==> src/rtl/inst_queue.sv <==
// Instruction queue between fetch and decode: circular buffer that takes masked
// fetch groups (compacted in lane order) and offers up to ISSUE_W oldest entries.
module inst_queue #(
   parameter int unsigned DEPTH   = 8,
   parameter int unsigned FETCH_W = 2,
   parameter int unsigned ISSUE_W = 2
) (
   input  logic                           clk,
   input  logic                           reset,
   input  logic                           flush,
   input  logic                           fetch_valid,
   input  logic [FETCH_W-1:0]             fetch_mask,
   input  logic [32*FETCH_W-1:0]          fetch_inst,
   input  logic [31:0]                    fetch_pc,
   output logic                           fetch_ready,
   output logic [ISSUE_W-1:0]             issue_valid,
   output logic [32*ISSUE_W-1:0]          issue_inst,
   output logic [32*ISSUE_W-1:0]          issue_pc,
   input  logic [$clog2(ISSUE_W+1)-1:0]   issue_take,
   output logic [$clog2(DEPTH):0]         count
);

   localparam int unsigned AW = $clog2(DEPTH);
   localparam int unsigned CW = AW + 1;

   logic [31:0]    inst_mem_q [DEPTH];
   logic [31:0]    pc_mem_q   [DEPTH];
   logic [AW-1:0]  rd_ptr_q, rd_ptr_d;
   logic [AW-1:0]  wr_ptr_q, wr_ptr_d;
   logic [CW-1:0]  count_q, count_d;

   logic                accept;
   logic [FETCH_W-1:0]  wr_en;
   logic [AW-1:0]       wr_idx [FETCH_W];
   logic [31:0]         wr_pc  [FETCH_W];
   logic [CW-1:0]       n_enq, n_deq, n_valid, take_ext;

   assign fetch_ready = (CW'(DEPTH) - count_q) >= CW'(FETCH_W);
   assign accept      = fetch_valid && fetch_ready && !flush;
   assign count       = count_q;

   // Compact masked lanes: each enabled lane takes the next free slot after the write pointer.
   always_comb begin
      logic [CW-1:0] off;
      off = '0;
      for (int i = 0; i < FETCH_W; i++) begin
         wr_en[i]  = accept && fetch_mask[i];
         wr_idx[i] = wr_ptr_q + off[AW-1:0];
         wr_pc[i]  = fetch_pc + 32'(4 * i);
         if (wr_en[i]) off = off + CW'(1);
      end
      n_enq = off;
   end

   always_comb begin
      logic [AW-1:0] rd_idx;
      for (int i = 0; i < ISSUE_W; i++) begin
         rd_idx                = rd_ptr_q + AW'(i);
         issue_valid[i]        = 32'(count_q) > i;
         issue_inst[32*i +: 32] = issue_valid[i] ? inst_mem_q[rd_idx] : '0;
         issue_pc[32*i +: 32]   = issue_valid[i] ? pc_mem_q[rd_idx]   : '0;
      end
   end

   // Clamp the decode request to the lanes actually presented.
   always_comb begin
      n_valid  = (32'(count_q) >= ISSUE_W) ? CW'(ISSUE_W) : count_q;
      take_ext = CW'(issue_take);
      n_deq    = (take_ext < n_valid) ? take_ext : n_valid;
   end

   always_comb begin
      if (flush) begin
         count_d  = '0;
         rd_ptr_d = '0;
         wr_ptr_d = '0;
      end else begin
         count_d  = count_q + n_enq - n_deq;
         rd_ptr_d = rd_ptr_q + n_deq[AW-1:0];
         wr_ptr_d = wr_ptr_q + n_enq[AW-1:0];
      end
   end

   always_ff @(posedge clk or posedge reset) begin
      if (reset) begin
         count_q  <= '0;
         rd_ptr_q <= '0;
         wr_ptr_q <= '0;
      end else begin
         count_q  <= count_d;
         rd_ptr_q <= rd_ptr_d;
         wr_ptr_q <= wr_ptr_d;
      end
   end

   // Storage is left uninitialised; occupancy gates everything visible.
   always_ff @(posedge clk) begin
      for (int i = 0; i < FETCH_W; i++) begin
         if (wr_en[i]) begin
            inst_mem_q[wr_idx[i]] <= fetch_inst[32*i +: 32];
            pc_mem_q[wr_idx[i]]   <= wr_pc[i];
         end
      end
   end

endmodule
==> config.mk <==
export PLATFORM = asap7
export DESIGN_NAME = inst_queue
export DESIGN_NICKNAME = d
export VERILOG_FILES = /design/src/rtl/inst_queue.sv
export SDC_FILE = /design/constraint.sdc
export NUM_CORES = 1
export LEC_CHECK = 0
export ABC_AREA = 1
export BUFFER_PORTS_ARGS = -buffer_cell BUFx2_ASAP7_75t_R
export CAP_MARGIN = 15
export CORE_ASPECT_RATIO = 0.9
export CORE_MARGIN = 2.5
export CORE_UTILIZATION = 65
export CORNER = WC
export CTS_BUF_LIST = BUFx8_ASAP7_75t_R
export DETAILED_ROUTE_END_ITERATION = 12
export GPL_TIMING_DRIVEN = 0
export PLACE_DENSITY = 0.93
export REMOVE_ABC_BUFFERS = 1
export SLEW_MARGIN = 20
export SYNTH_ARGS = -nofsm -noshare
export SYNTH_HDL_FRONTEND = slang
export SYNTH_SLANG_ARGS = --single-unit
==> constraint.sdc <==
# times in ps, capacitances in fF
create_clock -name clk -period 950 [get_ports clk]
set_input_delay 190 -clock clk [delete_from_list [all_inputs] [get_ports clk]]
set_output_delay 190 -clock clk [all_outputs]
set_load 5 [all_outputs]
==> asap7_excerpts/config.mk <==
# Some lines of asap7/config.mk
# The design's config.mk overrides what is set with ?=.
export DONT_USE_CELLS          = *x1p*_ASAP7* *xp*_ASAP7*
export DONT_USE_CELLS          += SDF* ICG*
export IO_PLACER_H             ?= M4
export IO_PLACER_V             ?= M5
export PLACE_DENSITY ?= 0.60
export MIN_ROUTING_LAYER       ?= M2
export MIN_CLK_ROUTING_LAYER   ?= M4
export MAX_ROUTING_LAYER       ?= M7
==> asap7_excerpts/tech.lef <==
# Some lines of asap7/lef/asap7_tech_1x_201209.lef
LAYER M1
  TYPE ROUTING ;
  DIRECTION VERTICAL ;
  PITCH 0.036 ;
  WIDTH 0.018 ;
END M1
LAYER M2
  TYPE ROUTING ;
  DIRECTION HORIZONTAL ;
  WIDTH 0.018 ;
  PITCH 0.045 0.036 ;
END M2
LAYER M3
  TYPE ROUTING ;
  DIRECTION VERTICAL ;
  PITCH 0.036 ;
  WIDTH 0.018 ;
END M3
LAYER M4
  TYPE ROUTING ;
  DIRECTION HORIZONTAL ;
  PITCH 0.048 ;
  WIDTH 0.024 ;
END M4
LAYER M5
  TYPE ROUTING ;
  DIRECTION VERTICAL ;
  PITCH 0.048 ;
  WIDTH 0.024 ;
END M5
LAYER M6
  TYPE ROUTING ;
  DIRECTION HORIZONTAL ;
  PITCH 0.064 ;
  WIDTH 0.032 ;
END M6
LAYER M7
  TYPE ROUTING ;
  DIRECTION VERTICAL ;
  PITCH 0.064 ;
  WIDTH 0.032 ;
  TYPE ROUTING ;
  DIRECTION VERTICAL ;
END M7
# Some lines of asap7/lef/asap7sc7p5t_28_R_1x_220121a.lef
SITE asap7sc7p5t
  CLASS CORE ;
  SIZE 0.054 BY 0.270 ;
END asap7sc7p5t
==> asap7_excerpts/setRC.tcl <==
# Some lines of asap7/setRC.tcl
# Resistance in kohm and capacitance in fF, per um of wire. Final timing uses extracted values instead.
set_layer_rc -layer M2 -resistance 4.62311E-02 -capacitance 1.84542E-01
set_layer_rc -layer M3 -resistance 3.63251E-02 -capacitance 1.53955E-01
set_layer_rc -layer M4 -resistance 2.03083E-02 -capacitance 1.89434E-01
set_layer_rc -layer M5 -resistance 1.93005E-02 -capacitance 1.71593E-01
set_layer_rc -layer M6 -resistance 1.18619E-02 -capacitance 1.76146E-01
set_layer_rc -layer M7 -resistance 1.25311E-02 -capacitance 1.47030E-01
set_wire_rc -signal -resistance 3.23151E-02 -capacitance 1.73323E-01
set_wire_rc -clock -resistance 5.13971E-02 -capacitance 1.44549E-01
==> asap7_excerpts/cells.lib <==
/* Parts of the Liberty data used for synthesis and timing (excerpt, values as in the source). It
   holds, for a selection of cell families, the type with the most instances after synthesis (run
   1). Some cells of the worst setup path after synthesis (run 1) are included. Delay tables are
   given for some arcs of that path. Of an arc's conditions, only those that set its delay on the
   path are kept. Units and nominal conditions, the same in each file, are given once. Everything
   else is left out. */
/* asap7/lib/NLDM/asap7sc7p5t_AO_RVT_SS_nldm_211120.lib.gz */
library (asap7sc7p5t_AO_RVT_SS_nldm_211120) {
  delay_model : table_lookup;
  capacitive_load_unit (1,ff);
  leakage_power_unit : "1pW";
  time_unit : "1ps";
  voltage_unit : "1V";
  nom_temperature : 100;
  nom_voltage : 0.63;
  operating_conditions (PVT_0P63V_100C) {
    process : 1;
    temperature : 100;
    voltage : 0.63;
  }
  cell (AO21x1_ASAP7_75t_R) {
    area : 0.08748;
    leakage_power () {
      value : 1595.57;
    }
    pin (Y) {
      direction : output;
      function : "(A1 * A2) + (B)";
    }
    pin (A1) {
      direction : input;
      capacitance : 0.514506;
      rise_capacitance : 0.514506;
      fall_capacitance : 0.50706;
    }
    pin (A2) {
      direction : input;
      capacitance : 0.528252;
      rise_capacitance : 0.528014;
      fall_capacitance : 0.528252;
    }
    pin (B) {
      direction : input;
      capacitance : 0.529141;
      rise_capacitance : 0.525341;
      fall_capacitance : 0.529141;
    }
  }
}
/* asap7/lib/NLDM/asap7sc7p5t_INVBUF_RVT_SS_nldm_220122.lib.gz */
library (asap7sc7p5t_INVBUF_RVT_SS_nldm_211120) {
  cell (BUFx2_ASAP7_75t_R) {
    area : 0.0729;
    leakage_power () {
      value : 1885.9;
    }
    pin (Y) {
      direction : output;
      function : "A";
    }
    pin (A) {
      direction : input;
      capacitance : 0.5065;
      rise_capacitance : 0.5065;
      fall_capacitance : 0.506375;
    }
  }
  cell (INVx1_ASAP7_75t_R) {
    area : 0.04374;
    leakage_power () {
      value : 707.158;
    }
    pin (Y) {
      direction : output;
      function : "!A";
    }
    pin (A) {
      direction : input;
      capacitance : 0.578766;
      rise_capacitance : 0.578766;
      fall_capacitance : 0.578112;
    }
  }
}
/* asap7/lib/NLDM/asap7sc7p5t_OA_RVT_SS_nldm_211120.lib.gz */
library (asap7sc7p5t_OA_RVT_SS_nldm_211120) {
  lu_table_template (delay_template_7x7_x1) {
    variable_1 : input_net_transition;
    variable_2 : total_output_net_capacitance;
  }
  cell (OA21x2_ASAP7_75t_R) {
    area : 0.10206;
    pin (Y) {
      direction : output;
      function : "(A1 * B) + (A2 * B)";
      timing () {
        related_pin : "B";
        timing_sense : positive_unate;
        timing_type : combinational;
        when : "(A1 * !A2)";
        cell_rise (delay_template_7x7_x1) {
          index_1 ("5, 10, 20, 40, 80, 160, 320");
          index_2 ("1.44, 2.88, 5.76, 11.52, 23.04, 46.08, 92.16");
          values ( \
            "31.3748, 37.1879, 47.3201, 66.2706, 103.404, 177.302, 324.842", \
            "32.7354, 38.5181, 48.6489, 67.6206, 104.745, 178.646, 326.18", \
            "35.238, 41.0318, 51.1656, 70.1338, 107.277, 181.18, 328.713", \
            "40.1875, 45.9779, 56.11, 75.0625, 112.223, 186.125, 333.661", \
            "48.4416, 54.4008, 64.7197, 83.7389, 120.904, 194.813, 342.381", \
            "60.4605, 66.692, 77.1917, 96.3661, 133.995, 207.638, 355.171", \
            "77.876, 84.6309, 95.6108, 115.022, 152.373, 226.569, 374.313" \
          );
        }
      }
    }
    pin (A1) {
      direction : input;
      capacitance : 0.513005;
      rise_capacitance : 0.508331;
      fall_capacitance : 0.513005;
    }
    pin (A2) {
      direction : input;
      capacitance : 0.542924;
      rise_capacitance : 0.542924;
      fall_capacitance : 0.542145;
    }
    pin (B) {
      direction : input;
      capacitance : 0.531608;
      rise_capacitance : 0.531608;
      fall_capacitance : 0.525547;
    }
  }
  cell (OAI21x1_ASAP7_75t_R) {
    area : 0.11664;
    leakage_power () {
      value : 1909.21;
    }
    pin (Y) {
      direction : output;
      function : "(!A1 * !A2) + (!B)";
    }
    pin (A1) {
      direction : input;
      capacitance : 1.02824;
      rise_capacitance : 1.02824;
      fall_capacitance : 1.01848;
    }
    pin (A2) {
      direction : input;
      capacitance : 0.874367;
      rise_capacitance : 0.874367;
      fall_capacitance : 0.872499;
    }
    pin (B) {
      direction : input;
      capacitance : 1.16756;
      rise_capacitance : 1.16664;
      fall_capacitance : 1.16756;
    }
  }
}
/* asap7/lib/NLDM/asap7sc7p5t_SEQ_RVT_SS_nldm_220123.lib */
library (asap7sc7p5t_SEQ_RVT_SS_nldm_220123) {
  cell (DFFHQNx1_ASAP7_75t_R) {
    area : 0.2916;
    leakage_power () {
      value : 3148.24;
    }
    pin (QN) {
      direction : output;
      function : "IQN";
    }
    pin (CLK) {
      direction : input;
      capacitance : 0.446638;
      rise_capacitance : 0.446567;
      fall_capacitance : 0.446638;
    }
    pin (D) {
      direction : input;
      capacitance : 0.524726;
      rise_capacitance : 0.524726;
      fall_capacitance : 0.518657;
    }
    ff (IQN,IQNN) {
      clocked_on : "CLK";
      next_state : "!D";
    }
  }
}
/* asap7/lib/NLDM/asap7sc7p5t_SIMPLE_RVT_SS_nldm_211120.lib.gz */
library (asap7sc7p5t_SIMPLE_RVT_SS_nldm_211120) {
  lu_table_template (delay_template_7x7_x1) {
    variable_1 : input_net_transition;
    variable_2 : total_output_net_capacitance;
  }
  cell (FAx1_ASAP7_75t_R) {
    area : 0.20412;
    pin (CON) {
      direction : output;
      function : "(!A * !B) + (!A * !CI) + (!B * !CI)";
      timing () {
        related_pin : "B";
        timing_sense : negative_unate;
        timing_type : combinational;
        when : "(!A * CI)";
        cell_rise (delay_template_7x7_x1) {
          index_1 ("5, 10, 20, 40, 80, 160, 320");
          index_2 ("0.72, 1.44, 2.88, 5.76, 11.52, 23.04, 46.08");
          values ( \
            "31.4981, 40.9516, 59.4322, 96.078, 169.004, 314.83, 606.001", \
            "32.6253, 42.1087, 60.6915, 97.3902, 170.419, 316.141, 607.473", \
            "35.271, 44.8425, 63.7825, 100.404, 173.559, 319.323, 610.668", \
            "41.2688, 50.8346, 69.5097, 106.348, 179.568, 325.024, 616.641", \
            "52.4796, 63.4268, 82.0602, 118.709, 191.967, 337.768, 628.884", \
            "67.3411, 81.8956, 105.732, 145.106, 217.882, 363.115, 653.511", \
            "86.9037, 106.052, 137.015, 189.106, 270.987, 415.418, 705.196" \
          );
        }
      }
    }
    pin (SN) {
      direction : output;
      function : "(A * B * !CI) + (A * !B * CI) + (!A * B * CI) + (!A * !B * !CI)";
    }
    pin (A) {
      direction : input;
      capacitance : 1.68142;
      rise_capacitance : 1.68142;
      fall_capacitance : 1.67812;
    }
    pin (B) {
      direction : input;
      capacitance : 1.83977;
      rise_capacitance : 1.83875;
      fall_capacitance : 1.83977;
    }
    pin (CI) {
      direction : input;
      capacitance : 1.3961;
      rise_capacitance : 1.3915;
      fall_capacitance : 1.3961;
    }
  }
}
* Yosys cells after proc, flatten, opt, wreduce, memory -nomap -nowiden *
Memories as Yosys holds them, arrays and structs flattened.
Index checks and enable logic that the tools add are counted.

cells by class
  add/subtract/negate cells = 9
  order comparisons = 5
  mux-type cells = 15
  reduce and logical (&&, ||, !) cells = 5

operator list
  operator                                                                             count
  32-bit 2-to-1 mux                                                                    4
  32-bit by 3-bit adder with 32-bit output, second input constant                      1
  4-bit 2-to-1 mux                                                                     4
  3-bit adder                                                                          3
  4-bit by 2-bit greater-or-equal comparator with 1-bit output, second input constant  2
  4-bit by 1-bit > comparator with 1-bit output, second input constant                 2
  3-bit 2-to-1 mux                                                                     2
  1-bit 2-to-1 mux                                                                     5
  4-bit by 1-bit adder with 4-bit output, second input constant                        1
  4-bit adder                                                                          1
  1-bit logical AND                                                                    4
  2-bit by 4-bit less-than comparator with 1-bit output                                1
  4-bit subtractor                                                                     1
  4-bit subtractor, first input constant                                               1
  3-bit by 1-bit adder with 3-bit output, second input constant                        1
  1-bit zero test                                                                      1

word-level totals
  register bits after elaboration = 10
  RAM bits = 512
  input bits = 104
  output and inout port bits = 135
  word-level logic and storage cells = 39
  memories kept = 2

memories
  memory      words  width  read ports  clocked after memory_dff  write ports  RTL line  text
  inst_mem_q  8      32     2           0                         2            26        logic [31:0] inst_mem_q [DEPTH];
  pc_mem_q    8      32     2           0                         2            27        logic [31:0] pc_mem_q [DEPTH];

* Depth between registers and ports, before layout *
Gate-level depths: netlist (run 1).

  depth in word-level cells = 11
  gate-level depth with buffers = 16
  gate-level depth less buffers = 15

* Worst setup path before layout (run 1) *
Ideal clock, no wire load.

  path type = input -> register
  from = in flush
  to = reg count_q[3], in the netlist count[3]
  setup time = 34.0 ps
  data arrival time = 683.6 ps
  data required time = 916.0 ps
  setup slack = 232.4 ps
  cell stages on the path = 16
  buffers on the path = 1
  cells stage by stage = INVx2 > NAND2x1 > INVx2 > NAND3x2 > NOR2x2 > AND2x2 > AO21x1 > XOR2x2 > OR2x2 > BUFx2 > FAx1 > FAx1 > INVx1 > NAND2x1 > AND2x2 > OA21x2

on the way
  word-level cells in the longest chain between the ends = 9

RTL lines
  element                                 RTL line  text
  start: declaration                      10        input logic flush,
  1-bit zero test                         39        assign accept = fetch_valid && fetch_ready && !flush;
  1-bit logical AND                       39
  1-bit logical AND                       47        wr_en[i] = accept && fetch_mask[i];
  1-bit 2-to-1 mux                        50        if (wr_en[i]) off = off + CW'(1);
  4-bit by 1-bit adder with 4-bit output  50
  4-bit 2-to-1 mux                        50
  4-bit adder                             78        count_d = count_q + n_enq - n_deq;
  4-bit subtractor                        78
  4-bit 2-to-1 mux (*)                    73        if (flush) begin
  named net count_d[3]                    30        logic [CW-1:0] count_q, count_d;
  end signal: assignment                  90        count_q <= count_d;
  end: declaration                        30

Mark *: on every way through the listed nets, which the timed path passes. The rest lies on a longest branch.

* Final worst setup path (run 1) *
  from = reg rd_ptr_q[2]
  to = out issue_pc[37]

on the way
  word-level cells in the longest chain between the ends = 3

RTL lines
  element                                 RTL line  text
  start: declaration                      28        logic [AW-1:0] rd_ptr_q, rd_ptr_d;
  start signal: assignment                91        rd_ptr_q <= rd_ptr_d;
  3-bit by 1-bit adder with 3-bit output  58        rd_idx = rd_ptr_q + AW'(i);
  memory 8 x 32 bit                       -
  32-bit 2-to-1 mux                       61        issue_pc[32*i +: 32] = issue_valid[i] ? pc_mem_q[rd_idx] : '0;
  end: declaration                        18        output logic [32*ISSUE_W-1:0] issue_pc,

No other way between the ends.

* Use of the excerpt's cells after synthesis (run 1) *
instances and area
  cell              count  total area (µm²)
  DFFHQNx1          512    149.299
  BUFx2             490    35.721
  INVx1             464    20.295
  AO21x1            460    40.241
  OAI21x1           326    38.025
  OA21x2            194    19.800
  FAx1              2      0.408
  other types (30)  1911   213.247
  total             4359   517.036

* Worst setup path after synthesis (run 1), arc by arc *
Ideal clock, no wire load.

start of the path
  path type = input -> register
  arrival at the input port = 190.0 ps

arc by arc
  cell     timing arc  edge in and out  input transition (ps)  load (fF)  cell delay (ps)  output arrival (ps)
  INVx2    A->Y        rise->fall       0.0                    4.89       14.2             204.2
  NAND2x1  B->Y        fall->rise       25.7                   1.11       22.0             226.1
  INVx2    A->Y        rise->fall       26.2                   2.60       17.8             243.9
  NAND3x2  C->Y        fall->rise       18.7                   3.16       31.5             275.4
  NOR2x2   B->Y        rise->fall       42.5                   3.81       29.3             304.6
  AND2x2   B->Y        fall->fall       35.0                   1.58       39.6             344.2
  AO21x1   B->Y        fall->fall       16.2                   1.80       40.6             384.8
  XOR2x2   A->Y        fall->rise       25.8                   1.41       54.2             439.0
  OR2x2    B->Y        rise->rise       20.1                   0.51       27.5             466.5
  BUFx2    A->Y        rise->rise       14.0                   1.94       29.6             496.1
  FAx1     CI->CON     rise->fall       20.1                   1.84       35.0             531.0
  FAx1     B->CON      fall->rise       54.7                   0.58       43.4             574.5
  INVx1    A->Y        rise->fall       61.0                   1.41       27.8             602.2
  NAND2x1  A->Y        fall->rise       29.0                   0.49       21.7             624.0
  AND2x2   B->Y        rise->rise       21.8                   0.53       29.8             653.8
  OA21x2   B->Y        rise->rise       12.8                   0.53       29.8             683.6

at the end point
  data arrival time = 683.6 ps
  data required time = 916.0 ps
  setup slack = 232.4 ps

==> metrics.md, run 1 <==
| Metric | Value |
|---|---|
| Outcome | complete, but fails checks |
| Failing checks | negative setup slack |
| Post-layout min period | 957 ps |
| Post-synth top area cell | DFFHQNx1 |
| Final instance count without filler cells | 4936 |
| Setup ws final | -7.27 ps |
| Combinational share of power | 62.2% |
| CP max-delay cell | DFFASRHQNx1 |
| Crit-path most repeated cell | BUFx12f |
| Longest Clk Path Bufs | 3 |
| Later-pin clock latency in the skew report | 134 ps |
| Drt pass-1 iters | 8 |
| Final setup violation count | 5 |
| Synth top area cells | DFFHQNx1 (29%), AO21x1 (7.8%), OAI21x1 (7.4%), BUFx2 (6.9%), AOI22x1 (5.7%) |
| N_diodes | 0 |
| Synth top area share | 28.9% |
| Crit path largest cell delay | 94 ps |
| Clock Sinks | 522 |
| WL M3 | 9.09 mm |
| Global Route Usage Sum | 20.0% |
| Die height | 31.8 µm |
| RePlAce Congestion | 0.578 |
| Clk pin slew, worst setup/hold paths | 22 ps |
| FF-to-FF setup slack | -1 ps |
| Root Buffer | BUFx8 |
| CP max FO | 16 |
| Crit start category | flop |
| Synth Register Bits | 522 |
| Peak VDD IR | 3.37 mV |
| Hold Fails Final Rpt | 0 |
| P per Cell Area | 5970 mW/mm² |
| Kind of critical path | reg2out |
| Final #Nets | 4747 |
| Dpl ws | -270 ps |
| Switching part of the total | 42.2% |
| Syn avg cell area | 0.119 µm² |
| Proportion of power drawn by flip-flops and latches | 24.8% |
| Most frequent cells in the layout | DFFHQNx1 (512), INVx1 (474), AO21x1 (459) |
| RSZ-0062 raised after global routing | true |
| Leak | 8460 nW |
| Die area | 0.00110 mm² |
| Antenna viol nets, final | 0 |
| Syn Inst Count | 4359 |
| Wire length on M2 | 4.33 mm |
| WL/cell | 4.12 µm |
| Inst Count DP | 4748 |
| Pin count of the biggest net entering global routing | 36 |
| Share of total power in the clock network | 13.0% |
| Hold WC Path Type | reg2reg |
| Initial Util | 65.9% |
| TritonCTS clock tree | done |
| Slew Viols, Final | 0 |
| Drc violations | 0 |
| Post-synth ARST share | 1.92% |
| Core ar. | 784 µm² |
| Max-slew headroom | 22.9% |
| Worst hold margin | 77.8 ps |
| Slew @ Worst Pin | 247 ps |
| Max_cap viols | 0 |
| YS warnings | 1 |
| Total Wirelength | 20.3 mm |
| Internal power | 0.00204 W |
| Area growth syn-to-layout | 15.1% |
| CTS H-Tree Depth | 3 |
| Netlist cell types | 37 |
| Hold_buf cts | 0 |
| Tcrit/Tclk final | 101% |
| Cell row count | 98 |
| First-pass GRT wire length | 27.2 mm |
| Worst Setup End Kind | primary output |
| F_max | 1040 MHz |
| Vias in the first global route | 44100 |
| Switch Pwr | 0.00150 W |
| Vias | 50300 |
| Critical-path cell list | BUFx6f -> INVx11 -> BUFx16f -> BUFx16f -> AND2x4 -> NOR2x2 -> BUFx12f -> INVx11 -> BUFx12f -> BUFx12f -> BUFx12f -> OR3x1 -> OA211x2 -> BUFx6f |
| TritonCTS Buffers | 67 |
| Final Skew | 9.94 ps |
| HPWL after DPL | 12.7 mm |
| Netlist Area Pre-Place | 517 µm² |
| Grt ovf | 0 |
| Routed M4 length | 4.45 mm |
| Starting DRT DRC Count | 1857 |
| Ports | 239 |
| Most common cell after layout, fill and taps aside | DFFHQNx1 |
| IO buf count | 238 |
| Worst Path Required | 760 ps |
| Sequential area share after synthesis | 29.6% |
| Share of post-route cells with drive strength above 1 | 31.7% |
| Average vias per placed instance | 10.2 |
| Top_reg_cell synth | DFFHQNx1 |
| Critical Path AT | 767 ps |
| Die X | 34.7 µm |
[cell usage after synthesis (7+ instances only)]
cell type,count
NAND2x1,294
AO32x1,48
OAI21x1,326
INVx1,464
AO22x1,36
NOR2x1,264
OR4x1,15
OR2x2,16
AO21x1,460
OA211x2,234
AND3x1,49
BUFx2,490
DFFASRHQNx1,10
OAI22x1,115
NAND2x2,7
BUFx3,28
AOI22x1,203
AOI21x1,199
XOR2x2,34
AND2x2,146
OA21x2,194
OR3x1,108
AO221x1,64
DFFHQNx1,512
NAND3x1,11
[cell families after synthesis]
logic type                 Yosys count  synth area share [%]
DFF                                522                  29.6
buffers and inverters              991                  11.4
adders and majority gates            2                0.0790
AOI/OAI and AO/OA                 1882                  41.6
and+or+nand+nor                    925                  16.1
other                                1               0.00846
xor gates and xnor gates            36                  1.12
[per-layer routing]
layer	track usage (%)	up-vias	share of wire, %
M7	0.607	-	0.89
M6	0.203	75	0.79
M5	10.9	213	10
M4	11.2	2303	22
M3	39.5	7731	45
M2	36.7	24400	21
M1	-	15600	-
[area by class of cell]
class / instances / area, µm²
repair buffers: 723 / 89.8
clock buffers: 91 / 15.9
well taps: 246 / 7.17
fillers: 2536 / 189
flip-flops and latches: 522 / 153
tie cells: 10 / 0.437
inverters: 471 / 21.8
repair inverters: 1 / 0.0875
multi-input cells: 2845 / 305
clock inverters: 27 / 1.34
[stage by stage]
stage               TNS, ps  power, W  utilization, %  instance area (µm²)
floorplan           -437370   0.00237               -                  479
global placement    -962577   0.00250            64.2                  504
detailed placement   -14278   0.00281            71.8                  563
CTS                   -1131   0.00342            75.6                  593
global route           -181   0.00359            75.9                  595
finish                -19.5   0.00355            75.9                  595
[final timing paths]
check | depth (start not counted) | startpoint | end
max | 14 | rd_ptr_q[2] | issue_pc[37]
min | 1 | pc_mem_q[6][7] | pc_mem_q[6][7]
max reg2reg | 19 | count[0] | inst_mem_q[6][26]
min reg2reg | 1 | pc_mem_q[6][7] | pc_mem_q[6][7]
max in group asynchronous | 2 | reset | count[1]
min in group asynchronous | 2 | reset | wr_ptr_q[0]
[worst max-delay path, delay by kind of cell, from the launching register on]
family,cells,cell delay (ps)
compound gates,1,69
simple gates,3,116
flops,1,94
buf+inv,10,324
[what timing repair did]
action,4_1_cts,5_1_grt
hold endpoints to repair,0,0
setup endpoints to repair,155,81
gates cloned,8,4
pin swaps,44,16
gates resized for setup,243,31
setup buffers,47,20
[flip-flops by register name, summed over array words and instances (netlist names)]
name / cells
pc_mem_q: 256
inst_mem_q: 256
count: 4
wr_ptr_q: 3
rd_ptr_q: 3
[power by group through the flow]
stage	Combinational [W]	Clock (W)	Sequential, W
floorplan	0.00145	0	0.000916
global placement	0.00157	0	0.000929
detailed placement	0.00192	0	0.000887
CTS	0.00211	0.000446	0.000869
global route	0.00224	0.000468	0.000883
finish	0.00221	0.000461	0.000880
(Power assumes the default switching activity.)
==> run 2: changes to the inputs <==
- CELL_PAD_IN_SITES_DETAIL_PLACEMENT: default -> 1
- CELL_PAD_IN_SITES_GLOBAL_PLACEMENT: default -> 1
- CORE_UTILIZATION: 65 -> 54
- PLACE_DENSITY: 0.93 -> 0.95
==> metrics.md, run 2 (synthesized netlist as in run 1, its figures left out) <==
| Metric | Value |
|---|---|
| Crit-path most repeated cell | BUFx12f (unchanged) |
| Cell row count | 107 (was 98) |
| Most common cell after layout, fill and taps aside | DFFHQNx1 (unchanged) |
| Global Route Usage Sum | 20.6% (was 20.0%) |
| Max-slew headroom | 20.6% (was 22.9%) |
| Design Area, Final | 604 µm² (was 595 µm²) |
| Clock Sinks | 522 (unchanged) |
| Post-layout min period | 991 ps (was 957 ps) |
| IO buf count | 238 (unchanged) |
| RePlAce Congestion | 0.569 (was 0.578) |
| Initial Util | 55.0% (was 65.9%) |
| Leak | 8690 nW (was 8460 nW) |
| Hold_buf cts | 0 (unchanged) |
| Share of post-route cells with drive strength above 1 | 32.7% (was 31.7%) |
| Critical-path cell list | BUFx6f -> BUFx12f -> BUFx12f -> NOR2x2 -> BUFx6f -> NOR2x2 -> NOR2x2 -> BUFx6f -> BUFx12f -> INVx8 -> BUFx12f -> BUFx12f -> BUFx12f -> OR4x1 -> OA211x2 -> BUFx6f (was BUFx6f -> INVx11 -> BUFx16f -> BUFx16f -> AND2x4 -> NOR2x2 -> BUFx12f -> INVx11 -> BUFx12f -> BUFx12f -> BUFx12f -> OR3x1 -> OA211x2 -> BUFx6f) |
| Critical Path AT | 801 ps (was 767 ps) |
| TritonCTS Buffers | 70 (was 67) |
| Longest Clk Path Bufs | 3 (unchanged) |
| Core ar. | 941 µm² (was 784 µm²) |
| Antenna viol nets, final | 0 (unchanged) |
| Kind of critical path | reg2out (unchanged) |
| Crit path largest cell delay | 102 ps (was 94 ps) |
| Fillers | 6686 (was 2536) |
| Hold WC Path Type | in2reg (was reg2reg) |
| Drc violations | 0 (unchanged) |
| Final #Nets | 4822 (was 4747) |
| Peak VDD IR | 3.44 mV (was 3.37 mV) |
| HPWL after DPL | 14.6 mm (was 12.7 mm) |
| RSZ-0062 raised after global routing | true (unchanged) |
| Average vias per placed instance | 10.9 (was 10.2) |
| Starting DRT DRC Count | 1843 (was 1857) |
| Most frequent cells in the layout | DFFHQNx1 (512), INVx1 (480), AO21x1 (459) (was DFFHQNx1 (512), INVx1 (474), AO21x1 (459)) |
| Die X | 37.6 µm (was 34.7 µm) |
| Grt ovf | 0 (unchanged) |
| CP max-delay cell | DFFASRHQNx1 (unchanged) |
| Failing checks | negative setup slack (unchanged) |
| Later-pin clock latency in the skew report | 136 ps (was 134 ps) |
| CTS H-Tree Depth | 3 (unchanged) |
| Total Wirelength | 26.7 mm (was 20.3 mm) |
| Crit start category | flop (unchanged) |
| Vias in the first global route | 46300 (was 44100) |
| Placed cell area | 567 µm² (was 563 µm²) |
| F_max | 1010 MHz (was 1040 MHz) |
| WL/cell | 5.30 µm (was 4.12 µm) |
| Final setup violation count | 73 (was 5) |
| First-pass GRT wire length | 32.1 mm (was 27.2 mm) |
| TritonCTS clock tree | done (unchanged) |
| Worst hold margin | 78.3 ps (was 77.8 ps) |
| Worst Path Required | 760 ps (about the same) |
| Worst Setup End Kind | primary output (unchanged) |
| Vias | 54900 (was 50300) |
| Setup ws final | -41.1 ps (was -7.27 ps) |
| Setup TNS Final | -1204 ps (was -19.5 ps) |
| CP max FO | 7 (was 16) |
| Clk pin slew, worst setup/hold paths | 22 ps (about the same) |
| N_diodes | 0 (unchanged) |
| P per Cell Area | 6210 mW/mm² (was 5970 mW/mm²) |
| Pin count of the biggest net entering global routing | 36 (unchanged) |
| Max_cap viols | 0 (unchanged) |
| Dpl ws | -376 ps (was -270 ps) |
| Ports | 239 (unchanged) |
| Hold Fails Final Rpt | 0 (unchanged) |
| Drt pass-1 iters | 6 (was 8) |
| Tcrit/Tclk final | 104% (was 101%) |
| Outcome | complete, but fails checks (unchanged) |
| Area growth syn-to-layout | 16.8% (was 15.1%) |
| Final Skew | 6.94 ps (was 9.94 ps) |
| Die area | 0.00129 mm² (was 0.00110 mm²) |
| Slew Viols, Final | 0 (unchanged) |
| Root Buffer | BUFx8 (unchanged) |
| Slew @ Worst Pin | 254 ps (was 247 ps) |
| Die height | 34.4 µm (was 31.8 µm) |
-- run 2: changes by cell type in the layout (fill, tap and decap cells not counted), moves of 4 or more --
cell and delta:
BUFx2 +27, BUFx12f +16, BUFx4f +13, BUFx6f +7, BUFx3 +6, INVx1 +6, BUFx16f -5, BUFx10 +4
INVx3 +4
-- run 2: report_power, final --
part           switching [W]  internal (W)  total, W
clock network       0.000224      0.000245  0.000470
registers           0.000149      0.000746  0.000897
logic                0.00128       0.00109   0.00238
total                0.00166       0.00208   0.00375
-- run 2: worst paths after layout --
| check | start | end | slack, ps | cells past startpoint |
|---|---|---|---|---|
| min in group asynchronous | reset | rd_ptr_q[2] | 84 | 2 |
| hold reg to reg | pc_mem_q[4][5] | pc_mem_q[4][5] | 82 | 1 |
| setup / recovery | rd_ptr_q[0] | issue_inst[44] | -41 | 16 |
| setup reg to reg | count[0] | inst_mem_q[2][22] | -13 | 17 |
| max in group asynchronous | reset | wr_ptr_q[1] | 828 | 2 |
| hold / removal | flush | count[2] | 78 | 2 |
-- run 2: final cells by class --
| class | instances | area, µm² | area share (%) |
|---|---|---|---|
| well taps | 268 | 7.81 | 1.29 |
| flip-flops and latches | 522 | 153 | 25.4 |
| clock inverters | 36 | 1.76 | 0.292 |
| repair buffers | 795 | 98.7 | 16.4 |
| repair inverters | 1 | 0.0875 | 0.0145 |
| inverters | 471 | 21.5 | 3.56 |
| clock buffers | 86 | 15.0 | 2.49 |
| multi-input cells | 2845 | 305 | 50.6 |
| tie cells | 10 | 0.437 | 0.0725 |
-- run 2: per-stage QoR --
| step | util (%) | total power [W] | std cells |
|---|---|---|---|
| 2_1_floorplan | - | 0.00237 | 3848 |
| 3_3_place_gp | 53.6 | 0.00249 | 4354 |
| 3_5_place_dp | 60.3 | 0.00285 | 4794 |
| 4_1_cts | 63.7 | 0.00350 | 4992 |
| 5_1_grt | 64.2 | 0.00375 | 5034 |
| 6_report | 64.2 | 0.00375 | 5034 |
-- run 2: critical path, delay by kind of cell, from the launching register on --
kind / cells / cell delay (ps)
buffers and inverters: 11 / 329
and+or+nand+nor: 4 / 135
DFF: 1 / 102
AOI/OAI and AO/OA: 1 / 65
-- run 2: what timing repair did --
item / 4_1_cts / 5_1_grt
cloned: 8 / 14
gates resized for setup: 241 / 81
pin swaps: 46 / 42
setup buffers: 70 / 45
setup endpoints to repair: 167 / 123
-- run 2: routing by layer --
| metal | vias to the layer above | global-route usage [%] | wire length (µm) |
|---|---|---|---|
| M1 | 15700 | - | - |
| M2 | 27800 | 39.2 | 6130 |
| M3 | 8688 | 42.2 | 12300 |
| M4 | 2550 | 9.33 | 5450 |
| M5 | 115 | 9.55 | 2630 |
| M6 | 10 | 0.128 | 93 |
| M7 | - | 0.120 | 32 |
==> run 3: changes to the inputs <==
- SKIP_LAST_GASP: default -> 1
==> metrics.md, run 3 (synthesized netlist as in run 1, its figures left out) <==
| Metric | Value |
|---|---|
| IO buf count | 238 (unchanged) |
| CP max-delay cell | DFFASRHQNx1 (unchanged) |
| Pin count of the biggest net entering global routing | 36 (unchanged) |
| Switch Pwr | 0.00160 W (was 0.00166 W) |
| Total Wirelength | 25.2 mm (was 26.7 mm) |
| Worst Setup End Kind | primary output (unchanged) |
| Final instance count without filler cells | 5006 (was 5034) |
| HPWL after DPL | 14.6 mm (unchanged) |
| Max-slew headroom | 18.0% (was 20.6%) |
| Critical Path AT | 789 ps (was 801 ps) |
| Share of total power in the clock network | 12.7% (was 12.5%) |
| Share of post-route cells with drive strength above 1 | 32.3% (was 32.7%) |
| Top delay family on crit path | buffers and inverters (unchanged) |
| Setup ws final | -29.3 ps (was -41.1 ps) |
| Global Route Usage Sum | 20.6% (about the same) |
| P per Cell Area | 6090 mW/mm² (was 6210 mW/mm²) |
| Combinational share of power | 62.8% (was 63.5%) |
| Starting DRT DRC Count | 1570 (was 1843) |
| Hold endpoint | count[2] (unchanged) |
| Crit-path most repeated cell | BUFx12f (unchanged) |
| Hold_buf cts | 0 (unchanged) |
| Ports | 239 (unchanged) |
| Initial Util | 55.0% (unchanged) |
| WL/cell | 5.03 µm (was 5.30 µm) |
| Slew Viols, Final | 0 (unchanged) |
| First-pass GRT wire length | 32.2 mm (was 32.1 mm) |
| Worst reg2reg endpoint | inst_mem_q[2][25] (was inst_mem_q[2][22]) |
| Longest Clk Path Bufs | 3 (unchanged) |
| Hold path startpoint | flush (unchanged) |
| Final Core Density | 63.7% (was 64.2%) |
| Antenna viol nets, final | 0 (unchanged) |
| Crit path largest cell delay | 103 ps (was 102 ps) |
| Peak VDD IR | 3.42 mV (was 3.44 mV) |
| Cell row count | 107 (unchanged) |
| Clk pin slew, worst setup/hold paths | 21 ps (was 22 ps) |
| Worst Path Buf+Inv | 11 (unchanged) |
| Post-layout min period | 979 ps (was 991 ps) |
| Failing checks | negative setup slack (unchanged) |
| Hold depth | 2 (unchanged) |
| Tcrit/Tclk final | 103% (was 104%) |
| Internal power | 0.00204 W (was 0.00208 W) |
| Cell depth of the worst setup path | 16 (unchanged) |
| RSZ-0062 raised after global routing | true (unchanged) |
| TritonCTS Buffers | 70 (unchanged) |
| Vias | 52900 (was 54900) |
| Outcome | complete, but fails checks (unchanged) |
| Crit start category | flop (unchanged) |
| Switching part of the total | 43.8% (was 44.2%) |
| WL M3 | 11.7 mm (was 12.3 mm) |
| Die X | 37.6 µm (unchanged) |
| Root Buffer | BUFx8 (unchanged) |
| Hold WC Path Type | in2reg (unchanged) |
| Area growth syn-to-layout | 15.9% (was 16.8%) |
| Drc violations | 0 (unchanged) |
| Inst Count DP | 4794 (unchanged) |
| Placed cell area | 567 µm² (unchanged) |
| F_max | 1020 MHz (was 1010 MHz) |
| Drt pass-1 iters | 5 (was 6) |
| Final Skew | 8.56 ps (was 6.94 ps) |
| Overall Power | 0.00365 W (was 0.00375 W) |
| Grt ovf | 0 (unchanged) |
| Kind of critical path | reg2out (unchanged) |
| Die area | 0.00129 mm² (unchanged) |
| Reg2reg path depth | 17 (unchanged) |
| Leak | 8570 nW (was 8690 nW) |
| Most frequent cells in the layout | DFFHQNx1 (512), INVx1 (480), AO21x1 (459) (unchanged) |
| Max_cap viols | 0 (unchanged) |
| Proportion of power drawn by flip-flops and latches | 24.4% (was 23.9%) |
| Hold Fails Final Rpt | 0 (unchanged) |
| N_diodes | 0 (unchanged) |
| Worst Path Required | 760 ps (about the same) |
| Setup TNS Final | -525 ps (was -1204 ps) |
| Final setup violation count | 47 (was 73) |
| RePlAce Congestion | 0.569 (unchanged) |
| Slew @ Worst Pin | 262 ps (was 254 ps) |
| Die height | 34.4 µm (unchanged) |
| Critical-path cell list | BUFx6f -> BUFx12f -> BUFx12f -> NOR2x2 -> BUFx6f -> NOR2x2 -> NOR2x2 -> BUFx6f -> BUFx12f -> INVx8 -> BUFx12f -> BUFx12f -> BUFx12f -> OR4x1 -> OA211x2 -> BUFx6f (unchanged) |
| Routed M4 length | 5.16 mm (was 5.45 mm) |
| CP max FO | 7 (unchanged) |
| CTS H-Tree Depth | 3 (unchanged) |
| Clock Sinks | 522 (unchanged) |
| FF-to-FF setup slack | -14 ps (was -13 ps) |
| Average vias per placed instance | 10.6 (was 10.9) |
| Later-pin clock latency in the skew report | 136 ps (about the same) |
| Core ar. | 941 µm² (unchanged) |
| Final #Nets | 4794 (was 4822) |
| Worst flop-to-flop path startpoint | count[0] (unchanged) |
| Vias in the first global route | 46300 (about the same) |
| Most common cell after layout, fill and taps aside | DFFHQNx1 (unchanged) |
| Design Area, Final | 599 µm² (was 604 µm²) |
| TritonCTS clock tree | done (unchanged) |
| Wire length on M2 | 5.90 mm (was 6.13 mm) |
==> run 3: worst reg2reg max path, stage by stage, from the launching register on <==
cell         delay (ps)
DFFASRHQNx1         118
BUFx4f               55
NOR2x1               25
NAND3x1              36
NAND3x2              43
NOR2x2               38
NAND2x1              71
NOR2x1               76
BUFx6f               53
BUFx6f               35
INVx1                71
NAND2x1              68
BUFx6f               52
BUFx4f               40
BUFx4f               43
BUFx4f               44
BUFx4f               41
OAI21x1              27
==> run 3: layout make-up <==
type | instances | area, µm²
flip-flops and latches | 522 | 153
repair buffers | 767 | 94.1
repair inverters | 1 | 0.0875
multi-input cells | 2845 | 305
tie cells | 10 | 0.437
fillers | 6688 | 342
clock inverters | 36 | 1.76
well taps | 268 | 7.81
clock buffers | 86 | 15.0
inverters | 471 | 21.5
==> run 3: stage by stage <==
stage	setup WS (ps)	hold slack (ps)
3_5_place_dp	-376	77.2
2_1_floorplan	-1924	73.8
5_1_grt	-35.9	73.5
6_report	-29.3	77.4
4_1_cts	-91.0	73.8
3_3_place_gp	-3607	76.1
==> run 3: worst max path at each step <==
stage	slack, ps	end	startpoint
final	-29	issue_inst[43]	rd_ptr_q[1]
after global routing	-36	issue_pc[45]	rd_ptr_q[1]
after CTS	-91	issue_pc[32]	rd_ptr_q[1]
after floorplan	-1924	issue_inst[0]	rd_ptr_q[0]
after global placement	-3607	issue_inst[36]	rd_ptr_q[1]
after detailed placement	-376	issue_pc[32]	rd_ptr_q[1]
==> run 3: power by group through the flow <==
stage | logic [W] | registers (W) | clock network [W]
3_3_place_gp | 0.00156 | 0.000930 | 0
6_report | 0.00229 | 0.000893 | 0.000465
2_1_floorplan | 0.00145 | 0.000916 | 0
5_1_grt | 0.00232 | 0.000893 | 0.000470
3_5_place_dp | 0.00196 | 0.000890 | 0
4_1_cts | 0.00218 | 0.000875 | 0.000442
==> run 3: timing repair <==
action / CTS / global route
endpoints found under the setup margin: 167 / 124
gates resized for setup: 240 / 62
endpoints found under the hold margin: 0 / 0
pin swaps: 46 / 40
gates cloned: 8 / 8
setup buffers: 70 / 30
==> run 3: layer usage <==
layer / GRT usage [%] / share of wire (%) / vias up
M1: - / - / 15700
M2: 39.0 / 23 / 27100
M3: 41.9 / 46 / 7875
M4: 10.2 / 21 / 2096
M5: 9.41 / 9.1 / 112
M6: 0.209 / 0.35 / 20
M7: 0.115 / 0.17 / -
